`config.mk`:
```
export PLATFORM = asap7
export DESIGN_NAME = axil_arbiter_rr_wr
export DESIGN_NICKNAME = d
export VERILOG_FILES = /design/src/rtl/axil_arb_pkg.sv /design/src/rtl/axil_rr_pick.sv /design/src/rtl/axil_arbiter_rr_wr.sv
export SDC_FILE = /design/constraint.sdc
export NUM_CORES = 1
export LEC_CHECK = 0
export BUFFER_PORTS_ARGS = -buffer_cell BUFx2_ASAP7_75t_R
export CELL_PAD_IN_SITES_DETAIL_PLACEMENT = 1
export CELL_PAD_IN_SITES_GLOBAL_PLACEMENT = 2
export CORE_MARGIN = 1
export CORE_UTILIZATION = 33
export CORNER = TC
export DETAILED_ROUTE_END_ITERATION = 8
export PLACE_DENSITY = 0.89
export SLEW_MARGIN = 20
export SYNTH_ARGS = -nofsm -noshare
export SYNTH_HDL_FRONTEND = slang
export SYNTH_SLANG_ARGS = --single-unit
```
`constraint.sdc`:
```
# times in ps, capacitances in fF
create_clock -name aclk -period 415 [get_ports aclk]
set_input_delay 20.75 -clock aclk [delete_from_list [all_inputs] [get_ports aclk]]
set_output_delay 20.75 -clock aclk [all_outputs]
set_load 5 [all_outputs]
```
`src/rtl/axil_arb_pkg.sv`:
```
// Shared types for the AXI-Lite read/write round-robin arbiters.
package axil_arb_pkg;

  typedef enum logic [1:0] {
    IDLE      = 2'd0,
    ADDR_DATA = 2'd1,
    RESP      = 2'd2
  } wr_state_e;

  typedef enum logic [1:0] {
    RD_IDLE = 2'd0,
    RD_ADDR = 2'd1,
    RD_DATA = 2'd2
  } rd_state_e;

  // Index width that stays at least one bit for a single master.
  function automatic int unsigned idx_width(input int unsigned n);
    return (n < 2) ? 1 : $clog2(n);
  endfunction

endpackage

```
`src/rtl/axil_rr_pick.sv`:
```
// Rotating-priority search: first requester after last_idx, with wrap.
module axil_rr_pick
  import axil_arb_pkg::*;
#(
  parameter int unsigned N = 4,
  localparam int unsigned IDX_W = idx_width(N)
) (
  input  logic [N-1:0]     request,
  input  logic [IDX_W-1:0] last_idx,
  output logic [N-1:0]     pick_oh,
  output logic [IDX_W-1:0] pick_idx
);

  int unsigned start;
  int unsigned win;
  logic        found;
  logic [N-1:0] rot;

  // Rotate so that bit 0 of rot is the highest-priority master.
  always_comb begin
    start = 32'(last_idx) + 32'd1;
    if (start >= N) start = start - N;
    rot   = N'({request, request} >> start);
    found = 1'b0;
    win   = 0;
    for (int unsigned j = 0; j < N; j++) begin
      if (!found && rot[j]) begin
        found = 1'b1;
        win   = start + j;
        if (win >= N) win = win - N;
      end
    end
    pick_idx = IDX_W'(win);
    pick_oh  = '0;
    for (int unsigned k = 0; k < N; k++) begin
      pick_oh[k] = found && (k == win);
    end
  end

endmodule

```
`src/rtl/axil_arbiter_rr_wr.sv`:
```
// Round-robin write arbiter: one AXI-Lite write transaction (AW, W, B) per grant.
module axil_arbiter_rr_wr
  import axil_arb_pkg::*;
#(
  parameter int unsigned NUMBER_MASTER = 4,
  localparam int unsigned IDX_W = idx_width(NUMBER_MASTER)
) (
  input  logic                     aclk,
  input  logic                     aresetn,
  input  logic [NUMBER_MASTER-1:0] request_wr,
  output logic [NUMBER_MASTER-1:0] grant_wr,
  output logic [IDX_W-1:0]         grant_wr_idx,
  input  logic                     s_axil_awvalid,
  input  logic                     s_axil_awready,
  input  logic                     s_axil_wvalid,
  input  logic                     s_axil_wready,
  input  logic                     s_axil_bvalid,
  input  logic [NUMBER_MASTER-1:0] m_axil_bready
);

  wr_state_e                state, state_d;
  logic [NUMBER_MASTER-1:0] grant_d;
  logic [IDX_W-1:0]         grant_idx_d;
  logic [IDX_W-1:0]         last_idx, last_idx_d;
  logic                     aw_done, aw_done_d;
  logic                     w_done, w_done_d;
  logic [NUMBER_MASTER-1:0] pick_oh;
  logic [IDX_W-1:0]         pick_idx;
  logic                     aw_hs, w_hs, b_hs, both_done;

  axil_rr_pick #(.N(NUMBER_MASTER)) u_pick (
    .request  (request_wr),
    .last_idx (last_idx),
    .pick_oh  (pick_oh),
    .pick_idx (pick_idx)
  );

  // grant_wr is one-hot, so masking bready selects the granted master's ready.
  assign aw_hs     = s_axil_awvalid && s_axil_awready;
  assign w_hs      = s_axil_wvalid && s_axil_wready;
  assign b_hs      = s_axil_bvalid && (|(m_axil_bready & grant_wr));
  assign both_done = (aw_done || aw_hs) && (w_done || w_hs);

  always_ff @(posedge aclk) begin
    if (!aresetn) begin
      state        <= IDLE;
      grant_wr     <= '0;
      grant_wr_idx <= '0;
      last_idx     <= IDX_W'(NUMBER_MASTER - 1);
      aw_done      <= 1'b0;
      w_done       <= 1'b0;
    end else begin
      state        <= state_d;
      grant_wr     <= grant_d;
      grant_wr_idx <= grant_idx_d;
      last_idx     <= last_idx_d;
      aw_done      <= aw_done_d;
      w_done       <= w_done_d;
    end
  end

  always_comb begin
    state_d = state;
    case (state)
      IDLE:      if (|request_wr) state_d = ADDR_DATA;
      ADDR_DATA: if (both_done)   state_d = RESP;
      RESP:      if (b_hs)        state_d = IDLE;
      default:                    state_d = IDLE;
    endcase
  end

  // Next values for the registered grant, pointer and handshake flags.
  always_comb begin
    grant_d     = grant_wr;
    grant_idx_d = grant_wr_idx;
    last_idx_d  = last_idx;
    aw_done_d   = aw_done;
    w_done_d    = w_done;
    case (state)
      IDLE: begin
        aw_done_d = 1'b0;
        w_done_d  = 1'b0;
        if (|request_wr) begin
          grant_d     = pick_oh;
          grant_idx_d = pick_idx;
          last_idx_d  = pick_idx;
        end else begin
          grant_d     = '0;
          grant_idx_d = '0;
        end
      end
      ADDR_DATA: begin
        if (both_done) begin
          aw_done_d = 1'b0;
          w_done_d  = 1'b0;
        end else begin
          aw_done_d = aw_done || aw_hs;
          w_done_d  = w_done || w_hs;
        end
      end
      RESP: begin
        if (b_hs) begin
          grant_d     = '0;
          grant_idx_d = '0;
        end
      end
      default: begin
        grant_d     = '0;
        grant_idx_d = '0;
        aw_done_d   = 1'b0;
        w_done_d    = 1'b0;
      end
    endcase
  end

endmodule

```
==> parameters.txt, run 1 <==
Parameter                              Value

CTS
  Maximum level of the CTS H-tree    1
  Number of buffers inserted by hold repair at cts    0
  CTS tree    done
  Insertion delay to the later sink of the worst-skew pair    42 ps
  Clock transition at the registers of the reported paths    26 ps
  Clock sink count    12
  CTS resizes    0
  Post-CTS Repair Setup Buffers    0
  Bufs on Longest Clock Path    2
  Clock tree root buffer cell    BUFx2_ASAP7_75t_R
  Number of CTS-inserted buffers    3

Finish
  Non-filler cells in the finished layout    144
  Fraction of final layout cells with drive strength greater than 1    0.387
  Post-layout net count    122
  Antenna cell count    0
  Filler cells    213
  Area growth from synthesis to layout    29.3%

Critical path
  Worst Path Required    455 ps
  Arrival time at the worst endpoint    276 ps
  Startpoint type of the worst setup path    register
  Cells along the critical path    INVx3, OA211x2, AO221x2, OA211x2, AO32x1
  Worst flop-to-flop path startpoint    last_idx[1]$_SDFFE_PN1P_
  Worst path max stage delay    72 ps
  Critical Path End Type    register
  Path depth of the worst reg2reg path    5
  Reg2Reg Capture Point    grant_wr[0]$_SDFFE_PN0P_
  Slack of the worst reg-to-reg path    178 ps
  Most prevalent standard cell on the critical path    OA211x2_ASAP7_75t_R
  Master of the slowest instance on the critical path    DFFHQNx1_ASAP7_75t_R
  CP max FO    5
  Worst Setup Path Type    register to register

Timing
  Post-route clock period utilization    0.570
  Max-Slew Margin vs Limit    0.826
  Post-Route Setup TNS    0 ps
  Clock skew after layout    3.52 ps
  Final-report setup violation count    0
  Fmax    4230 MHz
  Final max-slew violation count    0
  Setup repair after global routing missed its margin    false
  Final Hold Viols    0
  Hold Slack    11.0 ps
  Measured slew at the worst slew-check pin    55.6 ps
  Tmin final    237 ps

Global routing
  Total track usage    0.0504
  Pin count of the biggest net entering global routing    12
  Wire length of the first global-routing pass    340 um
  Total grt overflow    0
  Number of global-route vias before repair    844

Yosys
  Cell types occupying the most area after synthesis    DFFHQNx1_ASAP7_75t_R 36%, AO32x1_ASAP7_75t_R 8.5%, INVx1_ASAP7_75t_R 8.2%
  Share of async-settable or async-resettable flops after synthesis    0
  Synthesized cell area    9.65 sq um
  Number of different library cells in the post-synthesis netlist    21
  Post-synth top cells    18 x INVx1_ASAP7_75t_R, 12 x DFFHQNx1_ASAP7_75t_R, 7 x AO32x1_ASAP7_75t_R
  Synth top area share    0.363
  Sequential area share after synthesis    0.363
  Post-synth net total    98
  Cell taking the most area after synthesis    DFFHQNx1_ASAP7_75t_R
  Flops & latches, synth    12
  Post-synthesis area per instance    0.116 sq um
  Primary FF master, synth    DFFHQNx1_ASAP7_75t_R
  Cell count after synthesis    83
  Most repeated cell in the gate-level netlist after synthesis    INVx1_ASAP7_75t_R
  Number of warnings reported in the yosys synthesis log    1

Floorplan
  Number of standard-cell rows in the floorplan    19
  Initial core utilization    0.352
  Area of the die    54.9 sq um
  Die outline height    7.41 um
  Die outline width    7.41 um
  Floorplan core area    27.4 sq um
  Number of top-level pins    21

Worst hold path
  Min-delay worst type    input port to register
  Launch point of the worst hold path    aresetn
  Hold Path Cell Cnt    2
  Hold Path End    state[0]$_SDFFE_PN0P_

Place
  DP Cell Count    140
  Number of port buffers    20
  Detail Placement HPWL    175 um
  Weighted congestion reported at the end of routability-driven placement    0.459

Status
  Run status    finished clean

Detailed routing
  Mean number of vias per cell    5.70
  Iteration count of the initial detailed-routing pass    2
  Via count    821
  Routed Wire Length    209 um
  Post-route DRC    0
  DR iter-0 viols    14
  Routed Antenna Nets    0
  Wire length per cell    1.45 um

Power
  Power density over the cells    8650 nW/um^2
  Static leakage    9.76 nW
  Design Power    108 uW
  Max rail drop VDD    2.85 mV

Run
  # Max-Cap Violations    0
-- critical path: cells and delay by family, from the launching register on --
family / cells / cell delay (ps)
compound gates: 4 / 148
flops: 1 / 72
buf+inv: 1 / 14
-- metrics by stage --
| stage | worst slack, ps | utilization | area, sq um |
|---|---|---|---|
| floorplan | 187 | - | 9.65 |
| global placement | 185 | 0.443 | 12.1 |
| detailed placement | 181 | 0.443 | 12.1 |
| CTS | 179 | 0.455 | 12.5 |
| global route | 175 | 0.455 | 12.5 |
| finish | 178 | 0.455 | 12.5 |
-- routing by layer --
metal  GRT usage  up-vias  wire length, um
M7             0        -                0
M6             0        0                0
M5        0.0220        0               10
M4        0.0223       14               19
M3         0.101       39               97
M2         0.102      431               81
M1             -      337                -
-- worst max-delay path by stage --
stage	start	endpoint	slack, ps	cells after the start
after floorplan	last_idx[1]$_SDFFE_PN1P_	grant_wr[0]$_SDFFE_PN0P_	187	5
after global placement	last_idx[1]$_SDFFE_PN1P_	grant_wr[0]$_SDFFE_PN0P_	185	5
after detailed placement	last_idx[1]$_SDFFE_PN1P_	grant_wr[0]$_SDFFE_PN0P_	181	5
after CTS	last_idx[1]$_SDFFE_PN1P_	grant_wr[0]$_SDFFE_PN0P_	179	5
after global routing	last_idx[1]$_SDFFE_PN1P_	grant_wr[0]$_SDFFE_PN0P_	175	5
final	last_idx[1]$_SDFFE_PN1P_	grant_wr[0]$_SDFFE_PN0P_	178	5
-- cells in the final DEF, fill, tap and decap left out, types with 2 or more instances in the layout --
master	n
AND2x2_ASAP7_75t_R	5
BUFx2_ASAP7_75t_R	23
DFFHQNx1_ASAP7_75t_R	12
NAND2x1_ASAP7_75t_R	4
NOR2x1_ASAP7_75t_R	2
OA211x2_ASAP7_75t_R	2
INVx1_ASAP7_75t_R	18
AOI22x1_ASAP7_75t_R	2
OA21x2_ASAP7_75t_R	6
AOI21x1_ASAP7_75t_R	3
AO32x1_ASAP7_75t_R	7
OR3x1_ASAP7_75t_R	2
AND3x1_ASAP7_75t_R	5
AO21x1_ASAP7_75t_R	6
OR2x2_ASAP7_75t_R	2
-- report_power, final --
part           switching [mW]  leakage, nW  internal, mW
registers             0.00367         2.68        0.0414
logic                  0.0211         6.74        0.0177
clock network          0.0123        0.341        0.0118
total                  0.0371         9.76        0.0709
-- layout make-up --
cell class                 instances  area [sq um]  share of cell area
tap                               38          1.11              0.0888
timing repair buffer              20          1.46               0.117
clock buffer                       4         0.335              0.0269
sequential                        12          3.50               0.280
multi-input combinational         51          5.22               0.418
inverter                          19         0.860              0.0689
-- registers in the layout, summed over array words and instances (netlist names) --
| name | flops |
|---|---|
| aw_done | 1 |
| grant_wr_idx | 2 |
| w_done | 1 |
| grant_wr | 4 |
| state | 2 |
| last_idx | 2 |
-- cells by family after synthesis --
group                  synth area share
flip-flops                        0.363
AND/OR/NAND/NOR                   0.204
buffers and inverters            0.0967
AO/OA/AOI/OAI                     0.337
No activity file was read; power rests on OpenSTA's default activity.
==> run 2, diff against run 1 <==
- CORE_UTILIZATION: 33 -> 31
- PLACE_DENSITY: 0.89 -> 0.85
- clock period: 415 -> 220 ps (I/O delays scaled with it)
==> run 2 against run 1 <==
The flow now finishes with violations (setup timing). Non-clock buffer count rose by 6. Die area increased by 4.7%. Clock power rose by 83%. Sequential share of layout area decreased by 1.3 points. Cell area is 4.7% higher. First-iteration DRC count increased by 29%. Clock-buffer cell count did not move. Critical endpoint unchanged.
==> parameters.txt, run 2 (synthesized netlist as in run 1, its figures left out) <==
Parameter                              Value

Status
  Run status    finished, violations left (was finished clean)
  Violations in the final reports    setup timing

Finish
  Commonest cells after routing, fill and taps aside    23 x BUFx2_ASAP7_75t_R, 18 x INVx1_ASAP7_75t_R, 12 x DFFHQNx1_ASAP7_75t_R (unchanged)
  Antenna cell count    0 (unchanged)
  Largest reg by FF count    grant_wr (unchanged)
  Most common cell after layout, fill and taps aside    BUFx2_ASAP7_75t_R (unchanged)
  Post-layout util    0.439 (was 0.455)
  Area growth from synthesis to layout    35.3% (was 29.3%)
  Multi-input combinational cell area    5.22 sq um (unchanged)
  Post-layout net count    128 (was 122)
  Flip-flop count of the largest register, all copies and words added    4 (unchanged)
  Fraction of final layout cells with drive strength greater than 1    0.420 (was 0.387)
  Register area    3.50 sq um (unchanged)
  Filler cells    218 (was 213)

CTS
  Maximum level of the CTS H-tree    1 (unchanged)
  Number of CTS-inserted buffers    3 (unchanged)
  Clock transition at the registers of the reported paths    23 ps (was 26 ps)
  Number of buffers inserted by hold repair at cts    0 (unchanged)
  Clock sink count    12 (unchanged)
  Bufs on Longest Clock Path    2 (unchanged)
  Insertion delay to the later sink of the worst-skew pair    41 ps (was 42 ps)
  CTS tree    done (unchanged)
  Clock tree root buffer cell    BUFx2_ASAP7_75t_R (unchanged)
  CTS resizes    0 (unchanged)

Global routing
  Pin count of the biggest net entering global routing    12 (unchanged)
  Number of global-route vias before repair    878 (was 844)
  Total grt overflow    0 (unchanged)
  Total track usage    0.0497 (was 0.0504)
  Wire length of the first global-routing pass    372 um (was 340 um)

Critical path
  CP max FO    5 (unchanged)
  Startpoint type of the worst setup path    register (unchanged)
  Worst Setup Path Type    register to register (unchanged)
  Arrival time at the worst endpoint    273 ps (was 276 ps)
  Worst Path Required    260 ps (was 455 ps)
  Critical Path End Type    register (unchanged)

Detailed routing
  Post-route DRC    0 (unchanged)
  Iteration count of the initial detailed-routing pass    2 (unchanged)
  Via count    846 (was 821)
  Routed Antenna Nets    0 (unchanged)
  Routed Wire Length    217 um (was 209 um)
  DR iter-0 viols    18 (was 14)
  Wire length per cell    1.43 um (was 1.45 um)
  Mean number of vias per cell    5.57 (was 5.70)

Power
  Static leakage    10.6 nW (was 9.76 nW)
  Power density over the cells    16,200 nW/um^2 (was 8650 nW/um^2)
  Design Power    211 uW (was 108 uW)
  Max rail drop VDD    6.01 mV (was 2.85 mV)

Place
  Number of port buffers    20 (unchanged)
  Detail Placement HPWL    182 um (was 175 um)
  Worst setup timing slack at the placement stage    -11.4 ps (was 181 ps)
  Weighted congestion reported at the end of routability-driven placement    0.460 (was 0.459)

Floorplan
  Number of standard-cell rows in the floorplan    20 (was 19)
  Area of the die    57.4 sq um (was 54.9 sq um)
  Die outline height    7.58 um (was 7.41 um)
  Die outline width    7.58 um (was 7.41 um)
  Initial core utilization    0.325 (was 0.352)
  Number of top-level pins    21 (unchanged)
  Floorplan core area    29.7 sq um (was 27.4 sq um)

Timing
  Setup ws final    -12.8 ps (was 178 ps)
  Post-route clock period utilization    1.06 (was 0.570)
  Setup repair after global routing missed its margin    true (was false)
  Final max-slew violation count    0 (unchanged)
  Fmax    4300 MHz (was 4230 MHz)
  Measured slew at the worst slew-check pin    50.9 ps (was 55.6 ps)
  Max-Slew Margin vs Limit    0.841 (was 0.826)
  Final-report setup violation count    4 (was 0)
  Final Hold Viols    0 (unchanged)
  Clock skew after layout    2.46 ps (was 3.52 ps)
  Tmin final    233 ps (was 237 ps)

Worst hold path
  Min-delay worst type    input port to register (unchanged)

Run
  # Max-Cap Violations    0 (unchanged)
## run 2: changes by cell type in the layout (fill, tap and decap cells not counted), sizes merged
| cell | previous run | this run |
|---|---|---|
| BUF | 24 | 30 |
## run 2: layout make-up
| cell class | instances | area share |
|---|---|---|
| Sequential cell | 12 | 0.268 |
| Tap cell | 40 | 0.0893 |
| Multi-Input combinational cell | 51 | 0.400 |
| Timing Repair Buffer | 26 | 0.152 |
| Clock buffer | 4 | 0.0257 |
| Inverter | 19 | 0.0658 |
## run 2: through the flow
step	instances	setup TNS (ps)	hold WS, ps	cell area [sq um]
detailed placement	147	-20.6	50.0	12.6
finish	152	-24.7	1.58	13.1
CTS	152	-21.4	1.56	13.1
global placement	147	-6.59	49.5	12.6
global route	152	-49.7	4.12	13.1
floorplan	83	-7.51	34.4	9.65
## run 2: metal layers
layer  global-route usage  vias to the layer above  wire length, um
M4                 0.0114                       14                8
M5                 0.0298                        0               13
M2                  0.100                      457               92
M1                      -                      349                -
M7                      0                        -                0
M6                      0                        0                0
M3                  0.101                       26              101
## run 2: worst max-delay path, cell delays in order, from the launching register on
cell and delay, ps:
DFFHQNx1_ASAP7_75t_R 72, INVx3_ASAP7_75t_R 13, OA211x2_ASAP7_75t_R 36, AO221x2_ASAP7_75t_R 41, OA211x2_ASAP7_75t_R 39, AO32x1_ASAP7_75t_R 29
## run 2: what timing repair did
action                                  4_1_cts  5_1_grt
endpoints found under the setup margin        5        6
setup buffers                                 1        0
gates cloned                                  0        0
pin swaps                                     2        4
## run 2: final timing paths
path	depth (start not counted)	slack [ps]	from	endpoint
max	5	-13	last_idx[1]$_SDFFE_PN1P_	grant_wr[0]$_SDFFE_PN0P_
min	2	2	aresetn	aw_done$_SDFFE_PN0N_
max reg2reg	5	-13	last_idx[1]$_SDFFE_PN1P_	grant_wr[0]$_SDFFE_PN0P_
min reg2reg	2	65	grant_wr_idx[1]$_SDFFE_PN0P_	grant_wr_idx[1]$_SDFFE_PN0P_
## run 2: where the power goes
group          internal, mW  switching [mW]  total (mW)
registers            0.0781         0.00510      0.0832
logic                0.0395          0.0442      0.0837
clock network        0.0222          0.0219      0.0441
==> run 3, diff against run 2 <==
- CORE_UTILIZATION: 31 -> 33
- PLACE_DENSITY: 0.85 -> 0.89
- clock period: 220 -> 269 ps (I/O delays scaled with it)
==> run 3 against run 2 <==
Register-to-register slack improved by 45 ps. The flow now finishes without violations. Cell area fell by 4.5%. Critical path depth did not move. Via count fell by 2.5%. Worst hold slack improved by 2.2 ps. Combinational power fell by 28%. Non-clock buffer count fell by 6. Setup slack improved by 45 ps.
==> parameters.txt, run 3 (synthesized netlist as in run 1, its figures left out) <==
Parameter                              Value

Status
  Run status    finished clean (was finished, violations left)

Timing
  Fmax    4220 MHz (was 4300 MHz)
  Clock skew after layout    3.17 ps (was 2.46 ps)
  Setup repair after global routing missed its margin    false (was true)
  Max-Slew Margin vs Limit    0.824 (was 0.841)
  Hold Slack    3.75 ps (was 1.58 ps)
  Final Hold Viols    0 (unchanged)
  Post-Route Setup TNS    0 ps (was -24.7 ps)
  Post-route clock period utilization    0.881 (was 1.06)
  Final-report setup violation count    0 (was 4)
  Measured slew at the worst slew-check pin    56.3 ps (was 50.9 ps)
  Final max-slew violation count    0 (unchanged)
  Tmin final    237 ps (was 233 ps)

Power
  Power density over the cells    13,400 nW/um^2 (was 16,200 nW/um^2)
  Static leakage    9.76 nW (was 10.6 nW)
  Max rail drop VDD    4.26 mV (was 6.01 mV)
  Design Power    167 uW (was 211 uW)

Place
  Weighted congestion reported at the end of routability-driven placement    0.459 (was 0.460)
  Detail Placement HPWL    177 um (was 182 um)
  Number of port buffers    20 (unchanged)

Detailed routing
  Routed Wire Length    215 um (was 217 um)
  Mean number of vias per cell    5.73 (was 5.57)
  Wire length per cell    1.49 um (was 1.43 um)
  Post-route DRC    0 (unchanged)
  Routed Antenna Nets    0 (unchanged)
  DR iter-0 viols    11 (was 18)
  Iteration count of the initial detailed-routing pass    2 (unchanged)
  Via count    825 (was 846)

Finish
  Largest reg by FF count    grant_wr (unchanged)
  Filler cells    209 (was 218)
  Area growth from synthesis to layout    29.3% (was 35.3%)
  Flip-flop count of the largest register, all copies and words added    4 (unchanged)
  Antenna cell count    0 (unchanged)
  Most common cell after layout, fill and taps aside    BUFx2_ASAP7_75t_R (unchanged)
  Register area    3.50 sq um (unchanged)
  Post-layout net count    122 (was 128)
  Commonest cells after routing, fill and taps aside    23 x BUFx2_ASAP7_75t_R, 18 x INVx1_ASAP7_75t_R, 12 x DFFHQNx1_ASAP7_75t_R (unchanged)
  Fraction of final layout cells with drive strength greater than 1    0.387 (was 0.420)
  Multi-input combinational cell area    5.22 sq um (unchanged)

Floorplan
  Number of standard-cell rows in the floorplan    19 (was 20)
  Floorplan core area    27.4 sq um (was 29.7 sq um)
  Initial core utilization    0.352 (was 0.325)
  Die outline height    7.41 um (was 7.58 um)
  Number of top-level pins    21 (unchanged)
  Area of the die    54.9 sq um (was 57.4 sq um)
  Die outline width    7.41 um (was 7.58 um)

Critical path
  Critical path's top delay family    compound AO/OA/AOI/OAI gates (unchanged)
  Worst Setup Path Type    register to register (unchanged)
  Worst Path Required    308 ps (was 260 ps)
  Critical Path End Type    register (unchanged)
  Cells along the critical path    INVx3, OA211x2, AO221x2, OA211x2, AO32x1 (unchanged)
  Master of the slowest instance on the critical path    DFFHQNx1_ASAP7_75t_R (unchanged)
  CP max FO    5 (unchanged)
  Buffers and inverters on the worst path    1 (unchanged)
  Startpoint type of the worst setup path    register (unchanged)
  Most prevalent standard cell on the critical path    OA211x2_ASAP7_75t_R (unchanged)
  Worst path max stage delay    72 ps (about the same)
  Arrival time at the worst endpoint    276 ps (was 273 ps)

Worst hold path
  Min-delay worst type    input port to register (unchanged)

CTS
  Clock transition at the registers of the reported paths    25 ps (was 23 ps)
  Number of CTS-inserted buffers    3 (unchanged)
  Clock sink count    12 (unchanged)
  CTS tree    done (unchanged)
  Number of buffers inserted by hold repair at cts    0 (unchanged)
  Bufs on Longest Clock Path    2 (unchanged)
  Clock tree root buffer cell    BUFx2_ASAP7_75t_R (unchanged)
  CTS resizes    0 (unchanged)
  Insertion delay to the later sink of the worst-skew pair    42 ps (was 41 ps)
  Maximum level of the CTS H-tree    1 (unchanged)
  Post-CTS Repair Setup Buffers    0 (was 1)

Global routing
  Total grt overflow    0 (unchanged)
  Total track usage    0.0520 (was 0.0497)
  Number of global-route vias before repair    845 (was 878)
  Wire length of the first global-routing pass    351 um (was 372 um)
  Pin count of the biggest net entering global routing    12 (unchanged)

Run
  # Max-Cap Violations    0 (unchanged)
## run 3: cell count changes in the layout (fill, tap and decap cells not counted), sizes merged
cell	previous run	this run
BUF	30	24
## run 3: path summary, 6_finish.rpt
kind / from / to / cells past startpoint / slack (ps)
worst max register to register: last_idx[1]$_SDFFE_PN1P_ / grant_wr[0]$_SDFFE_PN0P_ / 5 / 32
worst min register to register: grant_wr_idx[1]$_SDFFE_PN0P_ / grant_wr_idx[1]$_SDFFE_PN0P_ / 2 / 65
worst max-delay path: last_idx[1]$_SDFFE_PN1P_ / grant_wr[0]$_SDFFE_PN0P_ / 5 / 32
worst min-delay path: aresetn / state[0]$_SDFFE_PN0P_ / 2 / 4
## run 3: final cells by class
cell class | instances | area share
clock buffers | 4 | 0.0269
well taps | 38 | 0.0888
multi-input cells | 51 | 0.418
inverters | 19 | 0.0689
flip-flops and latches | 12 | 0.280
repair buffers | 20 | 0.117
## run 3: power breakdown
group	switching, mW	total (mW)	leakage (nW)	internal (mW)
Sequential	0.00562	0.0695	2.68	0.0639
Combinational	0.0329	0.0602	6.74	0.0273
Clock	0.0190	0.0372	0.341	0.0182
## run 3: worst reg2reg max path: cells and delay by family (launching register included)
kind	cells	stage delay (ps)
AOI/OAI and AO/OA	4	149
buffers and inverters	1	14
DFF	1	72
## run 3: through the flow
| step | cell area, sq um | setup slack, ps | cells | util |
|---|---|---|---|---|
| 3_5_place_dp | 12.1 | 35.3 | 140 | 0.443 |
| 4_1_cts | 12.5 | 33.2 | 144 | 0.455 |
| 5_1_grt | 12.5 | 28.1 | 144 | 0.455 |
| 2_1_floorplan | 9.65 | 41.5 | 83 | - |
| 6_report | 12.5 | 32.0 | 144 | 0.455 |
| 3_3_place_gp | 12.1 | 39.0 | 140 | 0.443 |
## run 3: routing by layer
layer / GRT usage / up-vias / wire length, um
M1: - / 337 / -
M2: 0.106 / 433 / 82
M3: 0.104 / 40 / 101
M4: 0.0223 / 15 / 19
M5: 0.0228 / 0 / 11
M6: 0 / 0 / 0
M7: 0 / - / 0
